==> config.mk <==
export PLATFORM = ihp-sg13g2
export DESIGN_NAME = adder_seq_ctrl
export DESIGN_NICKNAME = d
export VERILOG_FILES = /design/src/rtl/adder_seq_ctrl.sv
export SDC_FILE = /design/constraint.sdc
export NUM_CORES = 1
export LEC_CHECK = 0
export BUFFER_PORTS_ARGS = -buffer_cell sg13g2_buf_2
export CORE_ASPECT_RATIO = 1.1
export CORE_MARGIN = 20
export CORE_UTILIZATION = 35
export CTS_CLUSTER_SIZE = 5
export DETAILED_ROUTE_END_ITERATION = 12
export SLEW_MARGIN = 10
export SYNTH_ARGS = -nofsm -noshare
export SYNTH_HDL_FRONTEND = slang
export SYNTH_HIERARCHICAL = 1
export SYNTH_SLANG_ARGS = --single-unit
export TNS_END_PERCENT = 10
==> constraint.sdc <==
create_clock -name clk -period 1.6 [get_ports clk]
set_input_delay 0.08 -clock clk [delete_from_list [all_inputs] [get_ports clk]]
set_output_delay 0.08 -clock clk [all_outputs]
set_load 0.02 [all_outputs]
==> src/rtl/adder_seq_ctrl.sv <==
// adder_seq_ctrl: WIDTH-bit add done chunk by chunk on one shared CHUNK-bit adder
//
// Iterates N = WIDTH/CHUNK chunks LSB-first. The carry between chunks is
// registered. Valid/ready handshakes sit on both the operand and result sides.
// FSM: IDLE -> RUN (N cycles) -> DONE -> IDLE.
//
// Ports:
//   clk       in   clock; every state update is on the rising edge
//   rst_n     in   asynchronous active-low reset
//   in_valid  in   operand request valid
//   in_ready  out  operands accepted (high only in IDLE)
//   a, b      in   WIDTH-bit operands, sampled on acceptance
//   cin       in   carry into chunk 0, sampled on acceptance
//   sub       in   (ADDER_SEQ_SUB_EN only) 1 = compute a - b, cout=1 means no borrow
//   out_valid out  result valid (high only in DONE)
//   out_ready in   consumer takes the result
//   sum       out  WIDTH-bit result, held while out_valid=1
//   cout      out  carry out of the MSB chunk
//   busy      out  high in RUN or DONE
//
// Optional feature macro: ADDER_SEQ_SUB_EN (adds the sub port and subtraction).

module adder #(
  parameter int BIT_COUNT = 8
) (
  input  logic [BIT_COUNT-1:0] a,
  input  logic [BIT_COUNT-1:0] b,
  input  logic                 cin,
  output logic [BIT_COUNT-1:0] sum,
  output logic                 cout
);
  // One extra bit holds the carry-out.
  logic [BIT_COUNT:0] r;
  assign r = {1'b0, a} + {1'b0, b} + {{BIT_COUNT{1'b0}}, cin};
  assign {cout, sum} = r;
endmodule

module adder_seq_ctrl #(
  parameter int WIDTH = 32,
  parameter int CHUNK = 8
) (
  input  logic             clk,
  input  logic             rst_n,
  input  logic             in_valid,
  output logic             in_ready,
  input  logic [WIDTH-1:0] a,
  input  logic [WIDTH-1:0] b,
  input  logic             cin,
`ifdef ADDER_SEQ_SUB_EN
  input  logic             sub,
`endif
  output logic             out_valid,
  input  logic             out_ready,
  output logic [WIDTH-1:0] sum,
  output logic             cout,
  output logic             busy
);
  localparam int N  = WIDTH / CHUNK;
  localparam int IW = (N > 1) ? $clog2(N) : 1;

  typedef enum logic [1:0] {IDLE, RUN, DONE} state_t;

  state_t           state, state_nx;
  logic [WIDTH-1:0] a_q, b_q, b_in, sum_nx;
  logic             cin_q, cin_in, carry, ci, c_c, last;
  logic [IW-1:0]    idx;
  logic [CHUNK-1:0] s_c;

`ifdef ADDER_SEQ_SUB_EN
  // Inverting all of b up front equals inverting each chunk as it is used.
  assign b_in   = sub ? ~b : b;
  assign cin_in = sub | cin;
`else
  assign b_in   = b;
  assign cin_in = cin;
`endif

  assign last = idx == IW'(N - 1);
  assign ci   = (idx == '0) ? cin_q : carry;

  // Operands shift right each RUN cycle, so the current chunk is always the LSBs.
  adder #(.BIT_COUNT(CHUNK)) u_adder (
    .a    (a_q[CHUNK-1:0]),
    .b    (b_q[CHUNK-1:0]),
    .cin  (ci),
    .sum  (s_c),
    .cout (c_c)
  );

  // The result also shifts in from the top; after N cycles every chunk is in place.
  if (N == 1) begin : g_one
    assign sum_nx = s_c;
  end else begin : g_many
    assign sum_nx = {s_c, sum[WIDTH-1:CHUNK]};
  end

  assign in_ready  = state == IDLE;
  assign out_valid = state == DONE;
  assign busy      = state != IDLE;

  always_comb begin
    state_nx = state;
    if (state == IDLE && in_valid) state_nx = RUN;
    if (state == RUN && last) state_nx = DONE;
    if (state == DONE && out_ready) state_nx = IDLE;
  end

  always_ff @(posedge clk or negedge rst_n)
    if (!rst_n) state <= IDLE;
    else state <= state_nx;

  always_ff @(posedge clk or negedge rst_n) begin
    if (!rst_n) begin
      a_q   <= '0;
      b_q   <= '0;
      cin_q <= 1'b0;
      carry <= 1'b0;
      idx   <= '0;
      sum   <= '0;
      cout  <= 1'b0;
    end else if (state == IDLE && in_valid) begin
      a_q   <= a;
      b_q   <= b_in;
      cin_q <= cin_in;
      carry <= 1'b0;
      idx   <= '0;
    end else if (state == RUN) begin
      a_q   <= a_q >> CHUNK;
      b_q   <= b_q >> CHUNK;
      sum   <= sum_nx;
      carry <= c_c;
      idx   <= idx + 1'b1;
      if (last) cout <= c_c;
    end
  end
endmodule
== Word level (Yosys, flattened, before mapping) ==
Cells that the tools add are included.

* Bits in registers: 103
* Bits in latches: 0
* Memory bits (writable): 0
* Memory bits (read-only): 0
* Input port bits: 69
* Output and inout port bits: 36
* Logic and storage cells: 37
* Memories: 0

* $add $sub $neg: 3
* Multipliers: 0
* Div/mod/pow operators: 0
* $lt $le $gt $ge: 0
* Eq/ne operators: 3
* Shift operators: 0
* Muxes and demuxes: 12
* Bitwise logic cells: 1
* Reduce and logical (&&, ||, !) cells: 10

{| class="wikitable"
|+ Operator list
! operator !! count
|-
| 32-bit two-way mux || 4
|-
| 2-bit two-way mux || 5
|-
| 8-bit by 8-bit adder with 9-bit output || 1
|-
| 9-bit by 1-bit adder with 9-bit output || 1
|-
| 2-bit == test, second input constant || 2
|-
| 2-bit zero test || 2
|-
| 2-bit nonzero test || 2
|-
| 1-bit logical AND || 3
|-
| 1-bit two-way mux || 3
|-
| 3-bit AND reduction || 1
|-
| 3-bit nonzero test || 1
|-
| 2-bit by 1-bit adder with 2-bit output, second input constant || 1
|-
| 2-bit by 1-bit == test with 1-bit output, second input constant || 1
|-
| 2-bit AND reduction || 1
|-
| 1-bit NOT || 1
|}

== Longest topological paths before layout ==
Gate-level depths: netlist of the first run.

* Word-level depth: 5
* Mapped depth: 10
* Gate-level depth less buffers: 10

== Modules after synthesis ==
Netlist of the first run, hierarchy kept.

{| class="wikitable"
|+ By module, submodules not included
! module !! times used !! cells an instance !! area each (um^2) !! sequential area each (um^2)
|-
| adder_seq_ctrl || 1 || 442 || 8,480.5 || 5,045.8
|-
| adder || 1 || 81 || 827.3 || 0.0
|}

== Least setup slack after synthesis of the first run ==
No wires, ideal clock.

* Path type: register to register
* Start point: register idx[0]
* End point: register sum[31]
* Setup time: 122 ps
* Data arrival time: 1,123 ps
* Data required time: 1,478 ps
* Path slack: 355 ps
* Cell stages (with the launch flop): 9
* Path buffers: 0
* Period minus slack after synthesis: 1,245 ps
* Path through: dfrbpq_1 nor2_1 o21ai_1 o21ai_1 a21o_1 a221oi_1 or3_1 nand3_1 mux2_1

* Word-level cells in the longest chain between the ends: 3

{| class="wikitable"
|+ Ends and longest elaborated chain
! element !! RTL line !! RTL
|-
| start, declared || 66 || <nowiki>logic [IW-1:0] idx;</nowiki>
|-
| start signal, assigned || 132 || <nowiki>idx <= idx + 1'b1;</nowiki>
|-
| 2-bit zero test || 79 || <nowiki>assign ci = (idx == '0) ? cin_q : carry;</nowiki>
|-
| 1-bit two-way mux || 79 ||
|-
| named net ci || 65 || <nowiki>logic cin_q, cin_in, carry, ci, c_c, last;</nowiki>
|-
| 9-bit by 1-bit adder with 9-bit output || 34 || <nowiki>assign r = {1'b0, a} + {1'b0, b} + {{BIT_COUNT{1'b0}}, cin};</nowiki>
|-
| named net s_c[7] || 67 || <nowiki>logic [CHUNK-1:0] s_c;</nowiki>
|-
| end signal, assigned || 130 || <nowiki>sum <= sum_nx;</nowiki>
|-
| end, declared || 54 || <nowiki>output logic [WIDTH-1:0] sum,</nowiki>
|}

The timed path passes the listed nets, and every way through them passes these cells.
A chain may end at the register's enable or synchronous reset.

== Final worst setup path of the first run ==
Same ends and word-level chain as after synthesis.

==> flow_summary_export.csv, run 1 <==
group,metric,value,unit
place,gp_congestion,0.5697,
timing,hold_viol_final,0,
worst_hold_path,hold_class,"in -> async",
die,dieArea,41270,sq um
clock_tree,path_clk_slew,30,ps
synth,yosysSeqAreaShare,54.21,%
global_routing,grt_pass1_wl,29830,um
cells_and_area,fin_nets,776,
die,core.rowCount,44,
global_routing,antenna_found_initial,0,
worst_setup_path,arrival,1620,ps
global_routing,grt_pass1_vias,4490,
worst_setup_path,cp-end-kind,"register",
timing,rsz0062_at_grt,"no",
clock_tree,cts-root-buf,"buf_8",
cells_and_area,layout-drive-gt1-share,18.49,%
timing,drv_slew,0,
global_routing,grt_overflow,0,
power,p_total,11.28,mW
timing,setup_viol,0,
worst_setup_path,required,1790,ps
clock_tree,post-cts-setup-buffer-count,0,
clock_tree,htree_levels,4,
clock_tree,clock_sinks,103,
place,io_buffers,104,
synth,yosysWarnings,4,
timing,fin_crit,1427,ps
cells_and_area,syn_to_final_growth,24.26,%
worst_setup_path,crit_path_start_kind,"register",
synth,synth_nets,592,
timing,fin_tns_setup,0,ps
die,pin_count,105,
worst_setup_path,path_max_fanout,7,
detailed_routing,ant_nets,0,
clock_tree,cts_buffers,17,
clock_tree,cts_tree,"built",
detailed_routing,drc,0,
synth,syn_inst,523,
detailed_routing,post_drt_wl_per_cell,27.28,um
detailed_routing,vias,4473,
clock_tree,clockBufferDepth,2,
cells_and_area,diodes,0,
die,die_w,195.5,um
clock_tree,clock_latency,300,ps
timing,tightest_slew,238.7,ps
status,outcome,"complete, but fails checks",
timing,max_freq,701.0,MHz
global_routing,grt_usage,6.270,%
synth,avgSynthCellArea,17.80,sq um
power,p_leak,961.1,nW
detailed_routing,firstDrtPassIters,4,
power,vdd_drop_max,15210,uV
place,dpl-instance-area,10480,sq um
worst_setup_path,path_class,"reg -> reg",
die,die_h,211.1,um
place,place_hpwl,15280,um
timing,fin_crit_sh,89.16,%
cells_and_area,fin_area,11570,sq um
detailed_routing,drt_first_iter_violations,187,
synth,ys_seq_elements,103,
synth,netlist_area,9312,sq um
power,pwr_density_cell,974.7,nW/um^2
detailed_routing,vias_per_cell,6.265,
synth,synth_cell_types,30,
die,start_util,36.11,%
global_routing,grt_max_degree,17,
timing,drv_fanout,1,
status,violations,"fanout limit",
timing,slew_headroom,90.48,%
detailed_routing,wirelength,19480,um
die,core,25790,sq um
die,well_tap_count,0,
job,maxCapViolCount,0,
timing,finClkSkew,11.27,ps
[worst paths after layout]
kind / endpoint / startpoint / slack (ps) / cells after the start
max: sum[31]$_DFFE_PN0P_ / idx[0]$_DFFE_PN0P_ / 170 / 8
min: b_q[2]$_DFFE_PN0P_ / rst_n / 10 / 1
max reg2reg: sum[31]$_DFFE_PN0P_ / idx[0]$_DFFE_PN0P_ / 170 / 8
min reg2reg: b_q[24]$_DFFE_PN0P_ / b_q[24]$_DFFE_PN0P_ / 300 / 2
max in group asynchronous: state[1]$_DFFE_PN0P_ / rst_n / 1070 / 3
min in group clk: a_q[26]$_DFFE_PN0P_ / in_valid / 50 / 3
[cells in the mapped netlist, drive strengths merged]
library cell / number / area (sq um)
dfrbpq: 103 / 5046
or3: 1 / 12.70
a22oi: 97 / 1052
nor4: 2 / 21.77
nand2: 61 / 446.3
a221oi: 3 / 43.55
nand3b: 2 / 25.40
nor2b: 50 / 460.9
a21o: 6 / 76.20
inv: 25 / 137.9
o21ai: 49 / 444.5
nor2: 14 / 105.2
nand2b: 1 / 9.072
or2: 4 / 36.29
buf: 37 / 373.8
and2: 4 / 36.29
a21oi: 8 / 72.58
xnor2: 9 / 130.6
xor2: 5 / 72.58
and3: 1 / 12.70
nand4: 1 / 10.89
mux2: 35 / 635.0
nand3: 5 / 45.36
[placed cells by master, fill, tap and decap left out]
master         count
dfrbpq_1         103
a21o_1             6
nor2b_2            2
nor2_2             1
mux2_1            35
buf_16            16
nand3_1            5
o21ai_1           49
and3_1             1
nor2_1            13
nor2b_1           48
inv_1             33
nand2_1           60
xnor2_1            9
nand4_1            1
buf_1             74
a221oi_1           3
nand2_2            1
or2_1              4
a21oi_1            8
xor2_1             5
dlygate4sd3_1     18
a22oi_1           97
nand2b_1           1
or3_1              1
nand3b_1           2
inv_2              1
buf_4              1
nor4_1             2
and2_1             4
buf_2            109
buf_8              1
[per-stage QoR]
step                std cells  setup slack (ps)  util, %  hold slack [ps]
floorplan                 523             355.2        -            177.0
global placement          670             237.0    40.63            255.7
detailed placement        670             190.6    40.63            258.7
CTS                       713             191.6    44.81            4.208
global route              714             56.14    44.87            14.76
finish                    714             173.4    44.87            13.99
[state kept, by name, summed over array words and instances, names as in the netlist]
| register | count |
|---|---|
| state | 2 |
| a_q | 32 |
| carry | 1 |
| idx | 2 |
| b_q | 32 |
| cin_q | 1 |
| sum | 32 |
| cout | 1 |
[layer usage]
metal / track usage [%] / vias up / routed length [um]
Metal4: 0 / 0 / 238
Metal2: 15.89 / 2079 / 10590
Metal1: - / 2326 / -
Metal3: 9.861 / 68 / 8649
Metal5: 0 / - / 0
[logic make-up after synthesis]
kind of cell           count (synthesis)  share of synthesized area, %
flip-flops                           103                         54.21
buffers and inverters                 62                         5.497
AND/OR/NAND/NOR                      146                         13.14
XOR/XNOR                              14                         2.183
multiplexers                          35                         6.823
AO/OA/AOI/OAI                        163                         18.15
[power by group]
part	internal, mW	switching, mW
clock	1.51	0.753
sequential	5.03	0.608
combinational	1.56	1.81
total	8.10	3.17
[final cells by class]
class | instances | area [sq um]
Timing Repair Buffer | 202 | 1834
Inverter | 25 | 137.9
Clock buffer | 17 | 749.3
Clock inverter | 9 | 48.99
Sequential cell | 103 | 5046
Fill cell | 1552 | 14220
Multi-Input combinational cell | 358 | 3754
[what timing repair did]
item	4_1_cts	5_1_grt
gates resized for setup	0	0
hold buffers	17	1
endpoints found under the hold margin	17	1
[worst max-delay path: stages (launching register included)]
cell      delay, ps
dfrbpq_1        240
nor2_1           80
o21ai_1         210
o21ai_1         140
a21o_1          160
a221oi_1        160
or3_1           150
nand3_1          70
mux2_1          120
Note: power is estimated with default switching activity, not from simulation.
==> run 2: changes to the inputs <==
Settings changed: SETUP_SLACK_MARGIN from default to 0.5.
==> run 2 against run 1 <==
  * The run still ends with fanout limit unresolved
  * Hold slack improved by 4.2 ps
  * Global-route usage barely moved
  * Worst setup slack improved by 170 ps
  * Sequential power barely moved
  * Die area did not move
  * Critical path depth rose by 1
  * Final area rose by 1.5%
  * Clock power rose by 2%
  * Wire length barely moved
  * Cell count rose by 2.8%
  * Largest cell class unchanged
  * Highest routed layer unchanged
==> flow_summary_export.csv, run 2 (synthesis results as in run 1) <==
group,metric,value,unit
worst_setup_path,required,1780,ps
clock_tree,clock_latency,300,ps
timing,finClkSkew,7.097,ps
job,maxCapViolCount,0,
cells_and_area,fin_area,11740,sq um
place,place_hpwl,15120,um
cells_and_area,final_common_cell,"buf_2",
clock_tree,path_clk_slew,30,ps
status,violations,"fanout limit",
place,preCtsSetupSlack,243.6,ps
status,outcome,"complete, but fails checks",
detailed_routing,ant_nets,0,
worst_setup_path,path_class,"reg -> reg",
place,dpl-instance-area,10480,sq um
power,pwr_density_cell,973.6,nW/um^2
timing,whs,18.16,ps
clock_tree,clock_sinks,103,
cells_and_area,fin_nets,790,
clock_tree,cts_tree,"built",
timing,max_freq,794.0,MHz
cells_and_area,fin_util,45.54,%
die,core,25790,sq um
timing,rsz0062_at_grt,"yes",
detailed_routing,firstDrtPassIters,4,
die,core.rowCount,44,
worst_setup_path,cp-end-kind,"register",
detailed_routing,wirelength,19470,um
cells_and_area,biggestRegsByFlops,"a_q (32), b_q (32), sum (32)",
die,well_tap_count,0,
global_routing,grt_max_degree,17,
timing,hold_viol_final,0,
clock_tree,cts_buffers,17,
detailed_routing,vias,4509,
die,die_w,195.5,um
timing,drv_fanout,1,
global_routing,grt_pass1_vias,4666,
cells_and_area,layout-drive-gt1-share,20.03,%
detailed_routing,drc,0,
detailed_routing,post_drt_wl_per_cell,26.53,um
global_routing,antenna_found_initial,0,
timing,tightest_slew,229.7,ps
timing,fin_crit_sh,78.72,%
die,dieArea,41270,sq um
cells_and_area,syn_to_final_growth,26.11,%
timing,fin_crit,1259,ps
die,start_util,36.11,%
power,p_leak,955.0,nW
global_routing,grt_usage,6.280,%
clock_tree,clockBufferDepth,2,
timing,slew_headroom,90.84,%
timing,setup_ws,340.5,ps
timing,setup_viol,0,
place,gp_congestion,0.5620,
clock_tree,htree_levels,4,
worst_setup_path,path_max_fanout,3,
timing,fin_tns_setup,0,ps
global_routing,grt_pass1_wl,30090,um
worst_hold_path,hold_class,"in -> reg",
die,die_h,211.1,um
power,vdd_drop_max,7764,uV
worst_setup_path,crit_path_start_kind,"register",
cells_and_area,diodes,0,
detailed_routing,drt_first_iter_violations,291,
cells_and_area,final_cell_mix,"118 x buf_2, 99 x dfrbpq_1, 97 x a22oi_1",
place,io_buffers,104,
detailed_routing,vias_per_cell,6.143,
worst_setup_path,arrival,1440,ps
worst_setup_path,reg2reg_setup_slack,340,ps
die,pin_count,105,
timing,drv_slew,0,
clock_tree,cts-root-buf,"buf_8",
global_routing,grt_overflow,0,
-- run 2: cell types whose count changed in the layout (fill, tap and decap cells not counted) --
| cell | previous run | this run |
|---|---|---|
| nor2_1 | 13 | 12 |
| dfrbpq_2 | 0 | 4 |
| nor2_2 | 1 | 2 |
| buf_4 | 1 | 0 |
| a21oi_2 | 0 | 1 |
| dlygate4sd3_1 | 18 | 17 |
| a21oi_1 | 8 | 7 |
| nor4_2 | 0 | 1 |
| buf_2 | 109 | 118 |
| buf_1 | 74 | 87 |
| nor4_1 | 2 | 1 |
| dfrbpq_1 | 103 | 99 |
-- run 2: where the power goes --
group          internal (mW)  switching (mW)  total [mW]
logic                   1.63            1.87        3.50
registers               5.04           0.585        5.62
clock network           1.55           0.752        2.31
total                   8.23            3.20        11.4
-- run 2: final timing paths --
| check | from | to | cells past startpoint |
|---|---|---|---|
| max | idx[0]$_DFFE_PN0P_ | sum[29]$_DFFE_PN0P_ | 9 |
| min | out_ready | state[1]$_DFFE_PN0P_ | 4 |
| max reg2reg | idx[0]$_DFFE_PN0P_ | sum[29]$_DFFE_PN0P_ | 9 |
| min reg2reg | b_q[25]$_DFFE_PN0P_ | b_q[25]$_DFFE_PN0P_ | 2 |
| max in group asynchronous | rst_n | a_q[26]$_DFFE_PN0P_ | 4 |
| min in group asynchronous | rst_n | b_q[10]$_DFFE_PN0P_ | 2 |
-- run 2: per-stage QoR --
stage,instances,total power [mW]
floorplan,523,7.960
global route,734,12.03
global placement,670,8.893
CTS,729,11.43
detailed placement,670,9.004
finish,734,11.43
-- run 2: layout make-up --
type | count | area [sq um]
Multi-Input combinational cell | 358 | 3774
Clock buffer | 23 | 792.9
Inverter | 25 | 137.9
Clock inverter | 9 | 48.99
Timing Repair Buffer | 216 | 1936
Fill cell | 1521 | 14040
Sequential cell | 103 | 5053
-- run 2: repair_timing --
action | CTS | global route
hold endpoints to repair | 17 | 0
endpoints found under the setup margin | 45 | 82
hold buffers | 17 | 0
setup buffers | 10 | 5
pin swaps | 12 | 4
resized for setup | 2 | 8
-- run 2: worst max-delay path, stage by stage (launching register included) --
cell	delay, ps
dfrbpq_2	180
nor2_2	60
nand2_1	50
o21ai_1	70
o21ai_1	120
a21o_1	180
a221oi_1	170
nand2b_1	110
xor2_1	100
mux2_1	100
-- run 2: layer usage --
layer / vias to the layer above / GRT usage (%) / wire [um]
Metal1: 2361 / - / -
Metal2: 2032 / 16.07 / 10270
Metal3: 116 / 9.753 / 8410
Metal4: 0 / 0 / 786
Metal5: - / 0 / 0
==> run 3: changes to the inputs <==
Settings changed: ABC_AREA from default to 1.
Clock period 1.6 ns to 1.05 ns, I/O delays scaled along.
==> run 3 against run 2 <==
  * The run ends with fanout limit, setup timing unresolved
  * Combinational power decreased by 92%
  * Clock-buffer cell count is the same
  * Global-route usage is 0.34 points higher
  * Area after synthesis increased by 2.4%
  * First-iteration DRC count down 46%
  * Final area up 24%
  * Largest cell class unchanged
  * Sequential cell count is the same
  * Die area grew 1.9%
  * Largest power group unchanged
==> flow_summary_export.csv, run 3 <==
group,metric,value,unit
timing,fin_crit_sh,138.4,%
cells_and_area,biggestRegsByFlops,"a_q (32), b_q (32), sum (32)",
timing,max_freq,688.2,MHz
cells_and_area,final_cell_mix,"140 x nand2_1, 117 x nand2_2, 91 x buf_2",
global_routing,grt_pass1_wl,31740,um
worst_setup_path,crit_path_start_kind,"register",
synth,synthMuxAreaShare,0.3806,%
detailed_routing,vias_per_cell,5.118,
clock_tree,clock_latency,300,ps
synth,synthTopCellsByArea,"dfrbpq_1 53%, nand2_1 19%, nand3_1 6.3%, o21ai_1 4.9%, inv_1 4.1%",
die,start_util,35.71,%
status,outcome,"complete, but fails checks",
detailed_routing,ant_nets,0,
cells_and_area,ff_latch_area,5106,sq um
status,violations,"fanout limit, setup timing",
timing,setup_viol,8,
synth,synth_nets,729,
global_routing,antenna_found_initial,0,
timing,drv_slew,0,
worst_setup_path,crit_family,"simple AND/OR/NAND/NOR gates",
die,well_tap_count,0,
clock_tree,cts_tree,"built",
worst_setup_path,cp-end-kind,"register",
global_routing,grtUsagemetal3,9.814,%
worst_setup_path,required,1230,ps
die,core,26700,sq um
timing,rsz0062_at_grt,"yes",
job,maxCapViolCount,0,
cells_and_area,final_common_cell,"nand2_1",
synth,syn_inst,660,
synth,yosysWarnings,4,
timing,setup_ws,-403.0,ps
synth,synth_top_area_share,52.92,%
detailed_routing,post_drt_wl_per_cell,22.73,um
clock_tree,cts-root-buf,"buf_8",
synth,synth.most_common_cell,"nand2_1",
worst_setup_path,cp_cell_sequence,"or2_1, o21ai_1, inv_4, o21ai_1, nand2_1, nand2_2, nand2_2, nand2_2, nand2_2, nand2_2, nand2_2, nand2_2, nand3_1, buf_1, nor2b_1, nand2_1, o21ai_1",
power,pwr_density_cell,608.2,nW/um^2
die,pin_count,105,
worst_setup_path,cpPeakStageDelay,170,ps
die,dieArea,42060,sq um
global_routing,metal4_usage,0,%
synth,synthXorXnorAreaFrac,1.066,%
synth,ys_seq_elements,103,
cells_and_area,layout-drive-gt1-share,39.78,%
clock_tree,clock_sinks,103,
clock_tree,path_clk_slew,30,ps
synth,synth_cell_types,23,
detailed_routing,drc,0,
synth,synth_commonest_cells,"244 x nand2_1, 103 x dfrbpq_1, 72 x inv_1",
die,die_w,197.4,um
power,p_total,8.845,mW
cells_and_area,syn_to_final_growth,52.54,%
place,gp_congestion,0.5314,
detailed_routing,vias,4657,
detailed_routing,wirelength,20690,um
worst_setup_path,slowest_stage,"dfrbpq_1",
global_routing,grt-busiest-layer,"Metal2",
worst_setup_path,path_class,"reg -> reg",
detailed_routing,drt_first_iter_violations,158,
timing,drv_fanout,1,
timing,slew_headroom,90.48,%
synth,avgSynthCellArea,14.45,sq um
global_routing,grt_overflow,0,
synth,synth_comb_area_leader,"simple AND/OR/NAND/NOR gates",
power,p_leak,917.1,nW
clock_tree,cts_buffers,17,
synth,synth_compound_area_share,5.519,%
global_routing,grt_max_degree,17,
synth,netlist_area,9535,sq um
clock_tree,clockBufferDepth,2,
synth,synth_top_area_cell,"dfrbpq_1",
global_routing,metal2_usage,17.61,%
synth,synthSimpleGateAreaFrac,31.47,%
die,die_h,213.1,um
worst_setup_path,arrival,1630,ps
timing,finClkSkew,5.227,ps
worst_setup_path,path_max_fanout,3,
synth,yosysSeqAreaShare,52.92,%
power,vdd_drop_max,14070,uV
detailed_routing,firstDrtPassIters,4,
place,place_hpwl,14700,um
timing,fin_crit,1453,ps
cells_and_area,fin_nets,966,
worst_setup_path,cp_num_buf_inv,2,
cells_and_area,fillers,1419,
place,preCtsSetupSlack,-429.6,ps
clock_tree,htree_levels,4,
global_routing,grt_pass1_vias,4855,
cells_and_area,diodes,0,
die,core.rowCount,45,
place,io_buffers,104,
timing,hold_viol_final,0,
worst_hold_path,hold_class,"in -> reg",
timing,tightest_slew,238.6,ps
global_routing,grt_usage,6.624,%
worst_setup_path,crit_top_cell,"nand2_2",
synth,ys.flop_type,"dfrbpq_1",
cells_and_area,multi_input_area,4082,sq um
## run 3: cell count changes in the layout (fill, tap and decap cells not counted), sizes merged, moves of 12 or more
cell,delta
nand2,+196
a22oi,-97
nand3,+61
inv,+50
mux2,-33
buf,+24
dlygate4sd3,+17
nor2b,-12
## run 3: layout make-up
cell class | instances | area share (%)
clock inverters | 9 | 0.3368
flip-flops and latches | 103 | 35.10
repair buffers | 257 | 28.02
multi-input cells | 443 | 28.07
clock buffers | 23 | 5.452
inverters | 75 | 3.019
## run 3: path summary, 6_finish.rpt
check | start | to | slack, ps | cells after the start
worst max-delay path | idx[1]$_DFFE_PN0P_ | sum[30]$_DFFE_PN0P_ | -400 | 17
worst max register to register | idx[1]$_DFFE_PN0P_ | sum[30]$_DFFE_PN0P_ | -400 | 17
max in group asynchronous | rst_n | a_q[9]$_DFFE_PN0P_ | 640 | 3
worst min register to register | a_q[19]$_DFFE_PN0P_ | a_q[19]$_DFFE_PN0P_ | 290 | 2
worst min-delay path | a[2] | a_q[2]$_DFFE_PN0P_ | 10 | 4
min in group asynchronous | rst_n | sum[29]$_DFFE_PN0P_ | 70 | 2
## run 3: worst reg2reg max path: stages (launching register included)
cell and delay [ps]:
dfrbpq_1 170, or2_1 130, o21ai_1 150, inv_4 40, o21ai_1 110, nand2_1 80, nand2_2 50, nand2_2 50
nand2_2 40, nand2_2 60, nand2_2 40, nand2_2 50, nand2_2 30, nand3_1 100, buf_1 90, nor2b_1 70
nand2_1 40, o21ai_1 40
## run 3: metal layers
layer	wire, um	vias to the layer above
Metal1	-	2612
Metal2	11900	1987
Metal3	8319	58
Metal4	472	0
Metal5	0	-
## run 3: power by group
part | internal [mW] | switching [mW]
clock | 2.37 | 1.17
combinational | 0.174 | 0.115
sequential | 5.01 | 0
## run 3: kinds of logic after synthesis
family | Yosys count
AND/OR/NAND/NOR | 376
buffers and inverters | 114
flip-flops | 103
AO/OA/AOI/OAI | 58
XOR/XNOR | 7
multiplexers | 2
## run 3: repair_timing
| item | CTS | global route |
|---|---|---|
| hold buffers | 34 | 0 |
| resized for setup | 244 | 67 |
| pin swaps | 34 | 33 |
| setup buffers | 5 | 9 |
| endpoints found under the setup margin | 139 | 139 |
| endpoints found under the hold margin | 35 | 0 |
## run 3: metrics by stage
| step | cells | util (%) | cell area (sq um) | hold slack, ps | TNS (ps) |
|---|---|---|---|---|---|
| 2_1_floorplan | 660 | - | 9580 | 149.5 | -1783 |
| 3_3_place_gp | 830 | 41.00 | 10950 | 227.9 | -2266 |
| 3_5_place_dp | 830 | 41.00 | 10950 | 230.6 | -2430 |
| 4_1_cts | 901 | 52.90 | 14120 | 0.04005 | -2404 |
| 5_1_grt | 910 | 54.47 | 14540 | 4.115 | -3272 |
| 6_report | 910 | 54.47 | 14540 | 14.26 | -2317 |
